[config.mk]
export PLATFORM = ihp-sg13g2
export DESIGN_NAME = uart_tx_fifo_flat
export DESIGN_NICKNAME = d
export VERILOG_FILES = /design/src/rtl/uart_tx_fifo_if.sv /design/src/rtl/uart_tx_fifo.sv /design/src/flat_wrapper.sv
export SDC_FILE = /design/constraint.sdc
export NUM_CORES = 1
export LEC_CHECK = 0
export ABC_AREA = 1
export BUFFER_PORTS_ARGS = -buffer_cell sg13g2_buf_2
export CORE_MARGIN = 25
export CORE_UTILIZATION = 45
export CTS_CLUSTER_DIAMETER = 50
export DETAILED_ROUTE_END_ITERATION = 12
export PLACE_DENSITY_LB_ADDON = 0.1
export SLEW_MARGIN = 40
export SYNTH_ARGS = -nofsm -noshare
export SYNTH_HDL_FRONTEND = slang
export SYNTH_SLANG_ARGS = --single-unit
[constraint.sdc]
create_clock -name clk -period 2.8 [get_ports clk]
set_input_delay 0.56 -clock clk [delete_from_list [all_inputs] [get_ports clk]]
set_output_delay 0.56 -clock clk [all_outputs]
set_load 0.01 [all_outputs]
[src/rtl/uart_tx_fifo_if.sv]
// Push-side bus between the memory map and the UART transmitter.
// The memory map drives a byte together with a single-cycle request strobe.
// There is no backpressure signal: the transmitter either stores the byte or
// drops it and flags an overflow.
//
// Signals:
//   uart_tx_data  8  byte to send, meaningful only while uart_tx_req = 1
//   uart_tx_req   1  push strobe, one byte per cycle it is high
//
// Modports:
//   master  memory-map side (drives data and request)
//   slave   transmitter side (samples data and request)

interface uart_tx_fifo_if;
    logic [7:0] uart_tx_data;
    logic       uart_tx_req;

    modport master (output uart_tx_data, output uart_tx_req);
    modport slave  (input  uart_tx_data, input  uart_tx_req);
endinterface

[src/rtl/uart_tx_fifo.sv]
// Buffered 8N1 UART transmitter.
// Bytes pushed by the memory map are queued in a FIFO and shifted out LSB
// first on txd, framed by one start bit (0) and one stop bit (1). Frames run
// back to back with no idle cycle when the FIFO still holds data.
//
// Parameters:
//   CLKS_PER_BIT  clk cycles per UART bit, >= 2
//   FIFO_DEPTH    FIFO entries, power of two, >= 2
//
// Ports:
//   clk             system clock
//   reset           synchronous, active-high reset
//   tx_bus          push bus (uart_tx_data, uart_tx_req), slave side
//   clear_overflow  clears the sticky overflow flag
//   txd             registered serial output, idle high
//   tx_busy         high while a frame is on the line or bytes are queued
//   fifo_count      bytes waiting, excluding the byte being shifted
//   overflow        sticky: a push was dropped because the FIFO was full

module uart_tx_fifo #(
    parameter int CLKS_PER_BIT = 496,
    parameter int FIFO_DEPTH   = 16
) (
    input  logic                          clk,
    input  logic                          reset,
    uart_tx_fifo_if.slave                 tx_bus,
    input  logic                          clear_overflow,
    output logic                          txd,
    output logic                          tx_busy,
    output logic [$clog2(FIFO_DEPTH):0]   fifo_count,
    output logic                          overflow
);

    localparam int PTR_W = $clog2(FIFO_DEPTH);
    localparam int CNT_W = $clog2(FIFO_DEPTH) + 1;
    localparam int TMR_W = $clog2(CLKS_PER_BIT);

    localparam logic [CNT_W-1:0] FULL_COUNT = CNT_W'(FIFO_DEPTH);
    localparam logic [TMR_W-1:0] TMR_LOAD   = TMR_W'(CLKS_PER_BIT - 1);

    typedef enum logic [1:0] {
        IDLE,
        START,
        DATA,
        STOP
    } state_t;

    state_t           state, state_next;
    logic [TMR_W-1:0] timer, timer_next;
    logic [2:0]       bit_idx, bit_idx_next;
    logic [7:0]       shift, shift_next;
    logic             txd_next;
    logic             busy_next;

    logic [7:0]       mem [FIFO_DEPTH];
    logic [PTR_W-1:0] wr_ptr, rd_ptr;
    logic [CNT_W-1:0] count_next;
    logic             fifo_empty;
    logic             pop;
    logic             push;

    assign fifo_empty = (fifo_count == '0);

    // Transmit FSM. The timer counts down the cycles left in the current bit;
    // txd is registered, so txd_next is the line level for the state being
    // entered. Popping on the last stop cycle gives gap-free back-to-back frames.
    always_comb begin
        state_next   = state;
        timer_next   = timer;
        bit_idx_next = bit_idx;
        shift_next   = shift;
        txd_next     = 1'b1;
        pop          = 1'b0;

        case (state)
            IDLE: begin
                if (!fifo_empty) begin
                    pop        = 1'b1;
                    shift_next = mem[rd_ptr];
                    timer_next = TMR_LOAD;
                    state_next = START;
                    txd_next   = 1'b0;
                end
            end

            START: begin
                txd_next = 1'b0;
                if (timer == '0) begin
                    state_next   = DATA;
                    timer_next   = TMR_LOAD;
                    bit_idx_next = '0;
                    txd_next     = shift[0];
                end else begin
                    timer_next = timer - 1'b1;
                end
            end

            DATA: begin
                txd_next = shift[0];
                if (timer == '0) begin
                    timer_next = TMR_LOAD;
                    if (bit_idx == 3'd7) begin
                        state_next = STOP;
                        txd_next   = 1'b1;
                    end else begin
                        bit_idx_next = bit_idx + 1'b1;
                        shift_next   = {1'b0, shift[7:1]};
                        txd_next     = shift[1];
                    end
                end else begin
                    timer_next = timer - 1'b1;
                end
            end

            STOP: begin
                txd_next = 1'b1;
                if (timer == '0) begin
                    if (!fifo_empty) begin
                        pop        = 1'b1;
                        shift_next = mem[rd_ptr];
                        timer_next = TMR_LOAD;
                        state_next = START;
                        txd_next   = 1'b0;
                    end else begin
                        state_next = IDLE;
                    end
                end else begin
                    timer_next = timer - 1'b1;
                end
            end

            default: begin
                state_next = IDLE;
            end
        endcase
    end

    // A push into a full FIFO is still accepted when a pop frees a slot at
    // the same edge. Fullness comes from the count, never from pointers.
    always_comb begin
        push       = tx_bus.uart_tx_req && ((fifo_count != FULL_COUNT) || pop);
        count_next = fifo_count;
        case ({push, pop})
            2'b10:   count_next = fifo_count + 1'b1;
            2'b01:   count_next = fifo_count - 1'b1;
            default: count_next = fifo_count;
        endcase
        busy_next = (state_next != IDLE) || (count_next != '0);
    end

    // Control and status registers. Overflow set takes priority over clear.
    always_ff @(posedge clk) begin
        if (reset) begin
            state      <= IDLE;
            timer      <= '0;
            bit_idx    <= '0;
            shift      <= '0;
            txd        <= 1'b1;
            tx_busy    <= 1'b0;
            fifo_count <= '0;
            wr_ptr     <= '0;
            rd_ptr     <= '0;
            overflow   <= 1'b0;
        end else begin
            state      <= state_next;
            timer      <= timer_next;
            bit_idx    <= bit_idx_next;
            shift      <= shift_next;
            txd        <= txd_next;
            tx_busy    <= busy_next;
            fifo_count <= count_next;
            if (push) begin
                wr_ptr <= wr_ptr + 1'b1;
            end
            if (pop) begin
                rd_ptr <= rd_ptr + 1'b1;
            end
            if (tx_bus.uart_tx_req && !push) begin
                overflow <= 1'b1;
            end else if (clear_overflow) begin
                overflow <= 1'b0;
            end
        end
    end

    // FIFO storage has no reset; the count and pointers define what is valid.
    always_ff @(posedge clk) begin
        if (push && !reset) begin
            mem[wr_ptr] <= tx_bus.uart_tx_data;
        end
    end

endmodule

[src/flat_wrapper.sv]
// flat-port wrapper written by rule: the top's interface ports become plain ports
module uart_tx_fifo_flat 
#(
    parameter int CLKS_PER_BIT = 496,
    parameter int FIFO_DEPTH   = 16
)
  (clk, reset, clear_overflow, txd, tx_busy, fifo_count, overflow, tx_bus_uart_tx_data, tx_bus_uart_tx_req);
  uart_tx_fifo_if tx_bus_i ();
  input  logic clk;
  input  logic reset;
  input  logic clear_overflow;
  output logic txd;
  output logic tx_busy;
  output logic [$clog2(FIFO_DEPTH):0] fifo_count;
  output logic overflow;
  input wire logic [$bits(tx_bus_i.uart_tx_data)-1:0] tx_bus_uart_tx_data;
  input wire logic [$bits(tx_bus_i.uart_tx_req)-1:0] tx_bus_uart_tx_req;
  assign tx_bus_i.uart_tx_data = tx_bus_uart_tx_data;
  assign tx_bus_i.uart_tx_req = tx_bus_uart_tx_req;
  uart_tx_fifo #(.CLKS_PER_BIT(CLKS_PER_BIT), .FIFO_DEPTH(FIFO_DEPTH)) u_core (.clk(clk), .reset(reset), .tx_bus(tx_bus_i), .clear_overflow(clear_overflow), .txd(txd), .tx_busy(tx_busy), .fifo_count(fifo_count), .overflow(overflow));
endmodule
**Word-level counts from Yosys, hierarchy flattened**

Memories as Yosys holds them, arrays and structs flattened. A register that Yosys moved wholly into a read port is not among the register bits.
Cells that the tools add are included.
W data, S select, Z words.

- Add/sub/neg operators: 6
- Multiply operators: 0
- Div/mod/pow operators: 0
- $lt $le $gt $ge: 0
- Equal/unequal tests: 11
- Shift-type cells: 0
- Multiplexer cells: 36
- Bitwise gates (word level): 0
- Reductions and logical operators: 18

Operator list:

| operator | count |
|---|---|
| $mux W8 | 4 |
| $mux W9 | 3 |
| $pmux W9 S3 | 1 |
| $pmux W8 S3 | 1 |
| $mux W1 | 12 |
| $mux W2 | 5 |
| $pmux W5 S2 | 1 |
| $logic_not A9 Y1 | 1 |
| $mux W3 | 3 |
| $sub A9 B1 Y9 const B | 1 |
| $add A4 B1 Y4 const B | 2 |
| $mux W4 | 2 |
| $pmux W2 S4 | 1 |
| $reduce_and A4 Y1 | 2 |
| $eq A2 B2 Y1 const B | 3 |
| $ne A2 B1 Y1 const B | 3 |
| $pmux W3 S2 | 1 |
| $reduce_bool A2 Y1 | 3 |
| $add A5 B1 Y5 const B | 1 |
| $logic_not A5 Y1 | 1 |
| $ne A5 B5 Y1 const B | 1 |
| $reduce_bool A5 Y1 | 1 |
| $sub A5 B1 Y5 const B | 1 |
| $eq A2 B1 Y1 const B | 2 |
| other kinds (11) | 15 |

- Register bits: 38
- Bits in latches: 0
- Memory bits (writable): 128
- Memory bits (read-only): 0
- Input bits: 12
- Output and inout bits: 8
- Logic and storage cells: 82
- Memories: 1

Memory list:

| name | depth | width | rd ports | clocked after Yosys merged registers in | write ports | RTL line | text |
|---|---|---|---|---|---|---|---|
| u_core.mem | 16 | 8 | 1 | 1 | 1 | uart_tx_fifo.sv:55 | `logic [7:0] mem [FIFO_DEPTH];` |

**Longest topological paths before layout**

Gate-level depths: netlist (run 1).

- Word-level depth: 10
- Depth in mapped cells: 16
- Mapped depth without buffers: 15

**Least setup slack after synthesis (run 1)**

No wires, ideal clock.

- Kind: flip-flop to flip-flop
- Start: reg u_core.timer[1]
- End: mem u_core.mem[7][7]
- Library setup time: 126 ps
- Data arrival time: 1,675 ps
- Required time: 2,674 ps
- Setup slack: 998 ps
- Cell stages (with the launch flop): 17
- Path buffers: 2
- Clock period less this slack: 1,802 ps
- Path through: dfrbpq_1 nor2_2 nand4_1 nor3_2 nand3_1 buf_4 a21oi_2 inv_4 nand3b_1 nand2_2 inv_4 nand3_1 nor2_2 nand2_2 buf_8 nand2_1 o21ai_1

- Cells in the longest elaborated chain, start to end: 8

Ends and longest elaborated chain:

| what | RTL line | text |
|---|---|---|
| start: declaration | uart_tx_fifo.sv:49 | `logic [TMR_W-1:0] timer, timer_next;` |
| start signal: assignment | uart_tx_fifo.sv:166 | `timer <= timer_next;` |
| $logic_not A9 Y1 | uart_tx_fifo.sv:117 | `if (timer == '0) begin` |
| $mux W1 | uart_tx_fifo.sv:117 |  |
| $pmux W1 S2 | uart_tx_fifo.sv:75 | `case (state)` |
| $logic_or A1 B1 Y1 | uart_tx_fifo.sv:141 | `push = tx_bus.uart_tx_req && ((fifo_count != FULL_COUNT) \|\| pop);` |
| $logic_and A1 B1 Y1 | uart_tx_fifo.sv:141 |  |
| $logic_and A1 B1 Y1 | uart_tx_fifo.sv:188 | `if (push && !reset) begin` |
| $mux W1 | uart_tx_fifo.sv:188 |  |
| $mux W1 (not written as such) | uart_tx_fifo.sv:189 | `mem[wr_ptr] <= tx_bus.uart_tx_data;` |
| end: declaration | uart_tx_fifo.sv:55 |  |

No other way between the ends.

**Worst setup path in the final report (run 1)**

- Start: reg u_core.timer[0]
- End: mem u_core.mem[14][0]

Same word-level chain as after synthesis.

==> flow_summary.rst, run 1 <==
.. list-table::
   :header-rows: 1

   * - Metric
     - Value
   * - Critical-path top delay cell
     - sg13g2_nor4_2
   * - Start-to-end type of the worst setup path
     - flop to flop
   * - PwrDens
     - 418.5 nW/um2
   * - RSZ-0062 raised after global routing
     - false
   * - CTS Buf Count
     - 49
   * - All-layer global routing usage
     - 6.967%
   * - Setup violators final
     - 0
   * - Register area share after synthesis
     - ~55%
   * - Slew margin rel.
     - 85.41%
   * - Detailed Routing Iterations Pass 1
     - 5
   * - Tap cell instance count
     - 0
   * - Floorplan die height
     - 233.8 um
   * - Synth warn
     - 1
   * - Delay of the slowest cell on the worst path
     - approximately 300 ps
   * - Remaining antenna violation count after routing
     - 0
   * - Metal2 track utilization from global routing
     - between 10% and 20%
   * - Worst setup margin
     - 440.9 ps
   * - Final Slew Violations
     - 0
   * - Metal2 wire length
     - between 10000 and 15000 um
   * - Top-level port count
     - 20
   * - Number of antenna violations at the first check in global routing
     - 0
   * - Share of the clock period used by the worst path after layout
     - 84.25%
   * - Number of I/O port buffers
     - 19
   * - Number of rows created at floorplan
     - 48
   * - Final total power
     - 7642 uW
   * - Post-CTS setup buffer count
     - 0
   * - Reg-to-reg slack, setup
     - 440 ps
   * - Count of distinct cell types in the synthesized netlist
     - 27
   * - Detailed-placement wirelength estimate
     - ~21000 um
   * - Min-Delay Path Class
     - flop to flop
   * - Resized Gates After CTS
     - 0
   * - Clock tree skew after final layout
     - roughly 4.6 ps
   * - Final min period
     - 2359 ps
   * - Worst Setup End Kind
     - flop
   * - Required time of the worst setup path
     - 3040 ps
   * - Result of the run
     - finished with violations
   * - Placement-stage worst setup slack
     - 457.5 ps
   * - Top cells by count, synth
     - 170 x sg13g2_dfrbpq_1, 168 x sg13g2_o21ai_1, 163 x sg13g2_nand2_1
   * - Most common flop cell mapped by yosys
     - sg13g2_dfrbpq_1
   * - Number of global-route vias before repair
     - ~7.1k
   * - Placement-stage cell area
     - 16700 um2
   * - Vias per Instance
     - around 5.5
   * - Type of origin of the critical path
     - flop
   * - Cell area after technology mapping
     - 15200 um2
   * - Share of Yosys cell area claimed by the top area cell type
     - approximately 55%
   * - Layout Area Growth over Synthesis
     - 20.15%
   * - Number of hold buffers added after cts
     - 0
   * - Data arrival time of the critical path
     - 2600 ps
   * - TritonCTS clock tree
     - done
   * - Total negative setup slack
     - 0 ps
   * - CORE AREA
     - around 33000 um2
   * - Count of vias placed by the detailed router
     - 6853
   * - Antenna cell count
     - 0
   * - Slew at the pin with the worst max-slew slack
     - 365.8 ps
   * - Avg WL per Cell
     - 22.20 um
   * - Highest ir drop seen on vdd
     - 10.48 mV
   * - Global routing usage on Metal3
     - 11.78%
   * - Number of violations reported at the end of detailed-routing iteration 0
     - 355
   * - Area leader, netlist
     - sg13g2_dfrbpq_1
   * - DIE AREA
     - roughly 55000 um2
   * - Effective utilization at floorplan
     - 45.81%
   * - Fmax
     - 0.4239 GHz
   * - Clock latency at the later pin of the worst-skew pair
     - 370 ps
   * - Number of max-cap violations
     - 0
   * - Width of the die
     - between 200 and 250 um
   * - Clock sink count
     - 170
   * - Average size of a mapped cell
     - 15.62 um2
   * - Static leakage power
     - between 1 and 1.5 uW
   * - Seq cells post-synth
     - 170
   * - Weighted congestion at the end of routability-driven global placement
     - 0.4900
   * - Layout net count
     - 1257
   * - Design area
     - 18260 um2
   * - Critical-path maximum fanout
     - 8
   * - Proportion of layout cells with a drive suffix above 1
     - 7.662%
   * - GR Metal4 Demand/Resource
     - 0.2715%
   * - Hold Vio Cnt, Final
     - 0
   * - CTS clk-pin slew, worst paths
     - 30 ps
   * - CTS Root Cell
     - sg13g2_buf_8
   * - Leading cell types by total area after synthesis
     - sg13g2_dfrbpq_1 55%, sg13g2_o21ai_1 10%, sg13g2_nand2_1 7.8%
   * - Number of H-tree branching levels
     - 5
   * - Number of max-fanout violations in the final report
     - 1
   * - Top-count cell post-synth
     - sg13g2_dfrbpq_1
   * - First-pass GRT wire length
     - around 45000 um
   * - Final cell utilization of the core
     - 55.04%
   * - Critical path, cell by cell
     - nor2_2 > nand4_1 > nor3_2 > nand3_1 > a21oi_2 > inv_4 > nand3b_1 > nand2_2 > nor4_2 > nand2_2 > buf_1 > buf_1 > o21ai_1
   * - Instance count of the mapped netlist
     - 973
   * - Amount of wire on Metal4 after detailed routing
     - between 900 and 1000 um
   * - Total wire length after detailed routing
     - 27820 um
   * - Global-route congestion overflow total
     - 0
   * - Routed length on Metal3
     - 12790 um
   * - Maximum number of pins on one net before global-route repair
     - 17
   * - Remaining routing DRC violations
     - 0
   * - Max Buffers Root-to-Sink
     - 3
   * - Failing checks
     - max-fanout violations
   * - Busiest metal layer after global routing
     - Metal2
   * - Filler Cells Inserted
     - 1899
==> sequential cells by signal, indices dropped and copies added (netlist names), named ones only <==
signal / flops
u_core.tx_busy: 1
u_core.fifo_count: 5
u_core.wr_ptr: 4
u_core.overflow: 1
u_core.timer: 9
u_core.shift: 8
u_core.bit_idx: 3
u_core.rd_ptr: 4
u_core.state: 2
u_core.mem: 128
u_core.txd: 1
==> metal layers <==
layer   vias to the layer above  share of wire, %
Metal3                      100                46
Metal4                        2               3.5
Metal2                     3005                50
Metal1                     3746                 -
Metal5                        -             0.065
==> layout by cell type (no fill, tap or decap), drive strengths merged <==
| cell | count |
|---|---|
| a21o | 1 |
| dfrbpq | 170 |
| nor3 | 8 |
| nand2 | 181 |
| nor4 | 2 |
| a221oi | 4 |
| nor2 | 33 |
| a22oi | 2 |
| inv | 80 |
| o21ai | 168 |
| nand2b | 93 |
| xnor2 | 5 |
| nand3b | 3 |
| nand4 | 2 |
| a21oi | 67 |
| buf | 160 |
| nor2b | 4 |
| nand3 | 100 |
| tiehi | 170 |
==> worst max-delay path, delay by kind of cell, from the launching register on <==
| kind | cells | cell delay [ps] |
|---|---|---|
| flip-flops | 1 | 200 |
| AND/OR/NAND/NOR | 8 | 1450 |
| AO/OA/AOI/OAI | 2 | 240 |
| buffers and inverters | 3 | 350 |
==> power by group <==
group	internal [uW]	switching (uW)
Combinational	445	760
Sequential	3800	144
Clock	1700	792
==> path summary, 6_finish.rpt <==
kind,cells past startpoint,from,endpoint
setup / recovery,13,u_core.timer[0],u_core.mem[14][0]
hold / removal,2,u_core.mem[6][2],u_core.mem[6][2]
setup reg to reg,13,u_core.timer[0],u_core.mem[14][0]
hold reg to reg,2,u_core.mem[6][2],u_core.mem[6][2]
==> layout make-up <==
type	count	area, um2	area share [%]
sequential	170	8328	45.60
multi-input combinational	673	5909	32.36
clock buffer	49	1504	8.236
tie	170	1234	6.756
timing repair buffer	111	840.1	4.600
inverter	70	391.9	2.146
clock inverter	10	54.43	0.2981
==> cell families (layout without fill, tap and decap cells) <==
logic type	after synthesis	in the layout	share of synthesized area [%]
xor gates and xnor gates	5	5	0.4775
DFF	170	170	54.79
and+or+nand+nor	426	426	23.73
buffers and inverters	129	240	6.279
other	1	170	0.04775
AOI/OAI and AO/OA	242	242	14.67
==> through the flow <==
step                hold slack [ps]  cells
floorplan                     257.1   1142
global placement              275.1   1194
detailed placement            278.6   1194
CTS                           286.9   1253
global route                  297.5   1253
finish                        284.2   1253
Power figures use the tool's default switching activity.
==> run 2: changes to the inputs <==
==> constraint.sdc (replaced) <==
create_clock -name clk -period 2.2 [get_ports clk]
set_input_delay 0.44 -clock clk [delete_from_list [all_inputs] [get_ports clk]]
set_output_delay 0.44 -clock clk [all_outputs]
set_load 0.01 [all_outputs]
==> flow_summary.rst, run 2 (synthesis gave the netlist of run 1 again) <==
.. list-table::
   :header-rows: 1

   * - Metric
     - Value
   * - Cell count of the worst reg-to-reg path
     - 14 (+1)
   * - Fmax
     - 0.4975 GHz (+17%)
   * - Antenna cell count
     - 0 (unchanged)
   * - Worst Setup End Kind
     - flop
   * - CTS Root Cell
     - sg13g2_buf_8
   * - Critical-path maximum fanout
     - 8 (unchanged)
   * - Final min period
     - 2010 ps (-349.0 ps)
   * - Effective utilization at floorplan
     - 45.81% (unchanged)
   * - Clock sink count
     - 170 (unchanged)
   * - Data arrival time of the critical path
     - 2260 ps (-340 ps)
   * - Clock latency at the later pin of the worst-skew pair
     - 380 ps (about the same)
   * - Reg-to-reg slack, setup
     - 190 ps (-250 ps)
   * - Number of I/O port buffers
     - 19 (unchanged)
   * - Number of global-route vias before repair
     - 6849 (-3.8%)
   * - Avg WL per Cell
     - 22.24 um (+0.20%)
   * - Setup violators final
     - 0 (unchanged)
   * - Hold Vio Cnt, Final
     - 0 (unchanged)
   * - Number of antenna violations at the first check in global routing
     - 0 (unchanged)
   * - Number of max-cap violations
     - 0 (unchanged)
   * - CTS Buf Count
     - 49 (unchanged)
   * - Number of max-fanout violations in the final report
     - 1 (unchanged)
   * - Weighted congestion at the end of routability-driven global placement
     - 0.4872 (-0.57%)
   * - Maximum number of pins on one net before global-route repair
     - 17 (unchanged)
   * - Detailed-placement wirelength estimate
     - 21340 um (+2.4%)
   * - RSZ-0062 raised after global routing
     - false
   * - Count of vias placed by the detailed router
     - 6935 (+1.2%)
   * - Remaining routing DRC violations
     - 0 (unchanged)
   * - Share of the clock period used by the worst path after layout
     - 91.37% (+7.1 points)
   * - Flip-flop count of the largest register after layout
     - 128 (unchanged)
   * - Clock tree skew after final layout
     - 8.462 ps (+3.836 ps)
   * - First-pass GRT wire length
     - 44020 um (-1.1%)
   * - Resized Gates After CTS
     - 0 (unchanged)
   * - Vias per Instance
     - 5.504 (+0.63%)
   * - Required time of the worst setup path
     - 2450 ps (-590 ps)
   * - All-layer global routing usage
     - 6.969% (about the same)
   * - Remaining antenna violation count after routing
     - 0 (unchanged)
   * - Layout Area Growth over Synthesis
     - 20.75%
   * - Number of violations reported at the end of detailed-routing iteration 0
     - 361 (+1.7%)
   * - DIE AREA
     - 54650 um2 (unchanged)
   * - Slew at the pin with the worst max-slew slack
     - 372.3 ps (+6.569 ps)
   * - Static leakage power
     - 1.011 uW (-0.34%)
   * - Tap cell instance count
     - 0 (unchanged)
   * - Total negative setup slack
     - 0 ps (unchanged)
   * - Total wire length after detailed routing
     - 28030 um (+0.76%)
   * - Largest regs
     - u_core.mem (128), u_core.timer (9), u_core.shift (8)
   * - Type of origin of the critical path
     - flop
   * - Layout net count
     - 1264 (+0.56%)
   * - Biggest register
     - u_core.mem
   * - Number of H-tree branching levels
     - 5 (unchanged)
   * - Slew margin rel.
     - 85.15% (-0.26 points)
   * - Setup crit end
     - u_core.mem[1][0]
   * - Width of the die
     - 233.8 um (unchanged)
   * - Start-to-end type of the worst setup path
     - flop to flop
   * - TritonCTS clock tree
     - done
   * - PwrDens
     - 532.4 nW/um2 (+27%)
   * - Number of rows created at floorplan
     - 48 (unchanged)
   * - Worst setup path start
     - u_core.timer[1]
   * - Placement-stage worst setup slack
     - 167.4 ps (-290.1 ps)
   * - Worst setup margin
     - 189.9 ps (-251.0 ps)
   * - Endpoint of the lowest-slack register-to-register path
     - u_core.mem[1][0]
   * - Floorplan die height
     - 233.8 um (unchanged)
   * - Final Slew Violations
     - 0 (unchanged)
   * - Filler Cells Inserted
     - 1886 (-0.68%)
   * - Min-Delay Path Class
     - primary input to flop
   * - Highest-count cells in the layout ignoring fill and taps
     - 170 x sg13g2_dfrbpq_1, 170 x sg13g2_tiehi, 168 x sg13g2_o21ai_1
   * - Max Buffers Root-to-Sink
     - 3 (unchanged)
   * - Detailed Routing Iterations Pass 1
     - 4 (-1)
   * - CORE AREA
     - 33180 um2 (unchanged)
   * - CTS clk-pin slew, worst paths
     - 30 ps (about the same)
   * - Result of the run
     - finished with violations
   * - Worst-case hold slack
     - 259.7 ps (-24.49 ps)
   * - Top-level port count
     - 20 (unchanged)
   * - Proportion of layout cells with a drive suffix above 1
     - 8.095% (+0.43 points)
   * - Highest ir drop seen on vdd
     - 8.235 mV (-21%)
   * - Reg2reg start
     - u_core.timer[1]
   * - Failing checks
     - max-fanout violations
   * - Global-route congestion overflow total
     - 0 (unchanged)
[run 2: cell types whose count changed in the layout (fill, tap and decap cells not counted)]
cell / delta
sg13g2_buf_2: +4
sg13g2_buf_8: +2
sg13g2_buf_1: +1
[run 2: layer usage]
metal	vias up	share of wire, %	global-route usage (%)	wire length, um
Metal4	4	2.2	0.1597	624
Metal2	3071	51	16.36	14170
Metal5	-	0.021	0	6
Metal1	3760	-	-	-
Metal3	100	47	11.82	13230
[run 2: cell type report]
type	count	area [um2]	area share, %
clock inverter	10	54.43	0.2966
tie	170	1234	6.723
inverter	70	391.9	2.135
sequential	170	8328	45.38
timing repair buffer	118	930.8	5.072
multi-input combinational	673	5909	32.20
clock buffer	49	1504	8.196
[run 2: power breakdown]
group / internal (uW) / switching (uW)
logic: 571 / 984
registers: 4830 / 189
clock network: 2170 / 1020
[run 2: critical path: stages, from the launching register on]
cell and delay, ps:
sg13g2_dfrbpq_1 190, sg13g2_nor2_2 100, sg13g2_nand4_1 150, sg13g2_nor3_2 130, sg13g2_nand3_1 140, sg13g2_a21oi_2 110, sg13g2_inv_4 60, sg13g2_nand3b_1 70
sg13g2_nand2_2 140, sg13g2_inv_4 50, sg13g2_nand2_2 50, sg13g2_nor3_2 220, sg13g2_nand2_2 200, sg13g2_buf_1 180, sg13g2_o21ai_1 100
[run 2: what timing repair did]
item	in CTS	in global routing
hold buffers	0	0
setup endpoints to repair	0	5
setup buffers	0	1
[run 2: how the worst min path moves through the flow]
stage                            startpoint           endpoint  cells after the start
after detailed placement  u_core.mem[15][3]  u_core.mem[15][3]                      2
after global placement     u_core.mem[9][4]   u_core.mem[9][4]                      2
final                                 reset    u_core.shift[7]                      2
after CTS                             reset    u_core.shift[7]                      2
after floorplan            u_core.rd_ptr[3]               flop                      1
after global routing                  reset    u_core.shift[7]                      2
[run 2: metrics by stage]
stage	instance area, um2	total power, uW	instances	util (%)
global placement	16770	6605	1200	50.54
global route	18350	10220	1260	55.31
finish	18350	9771	1260	55.31
floorplan	16430	6130	1142	-
detailed placement	16770	6621	1200	50.54
CTS	18330	9829	1259	55.24
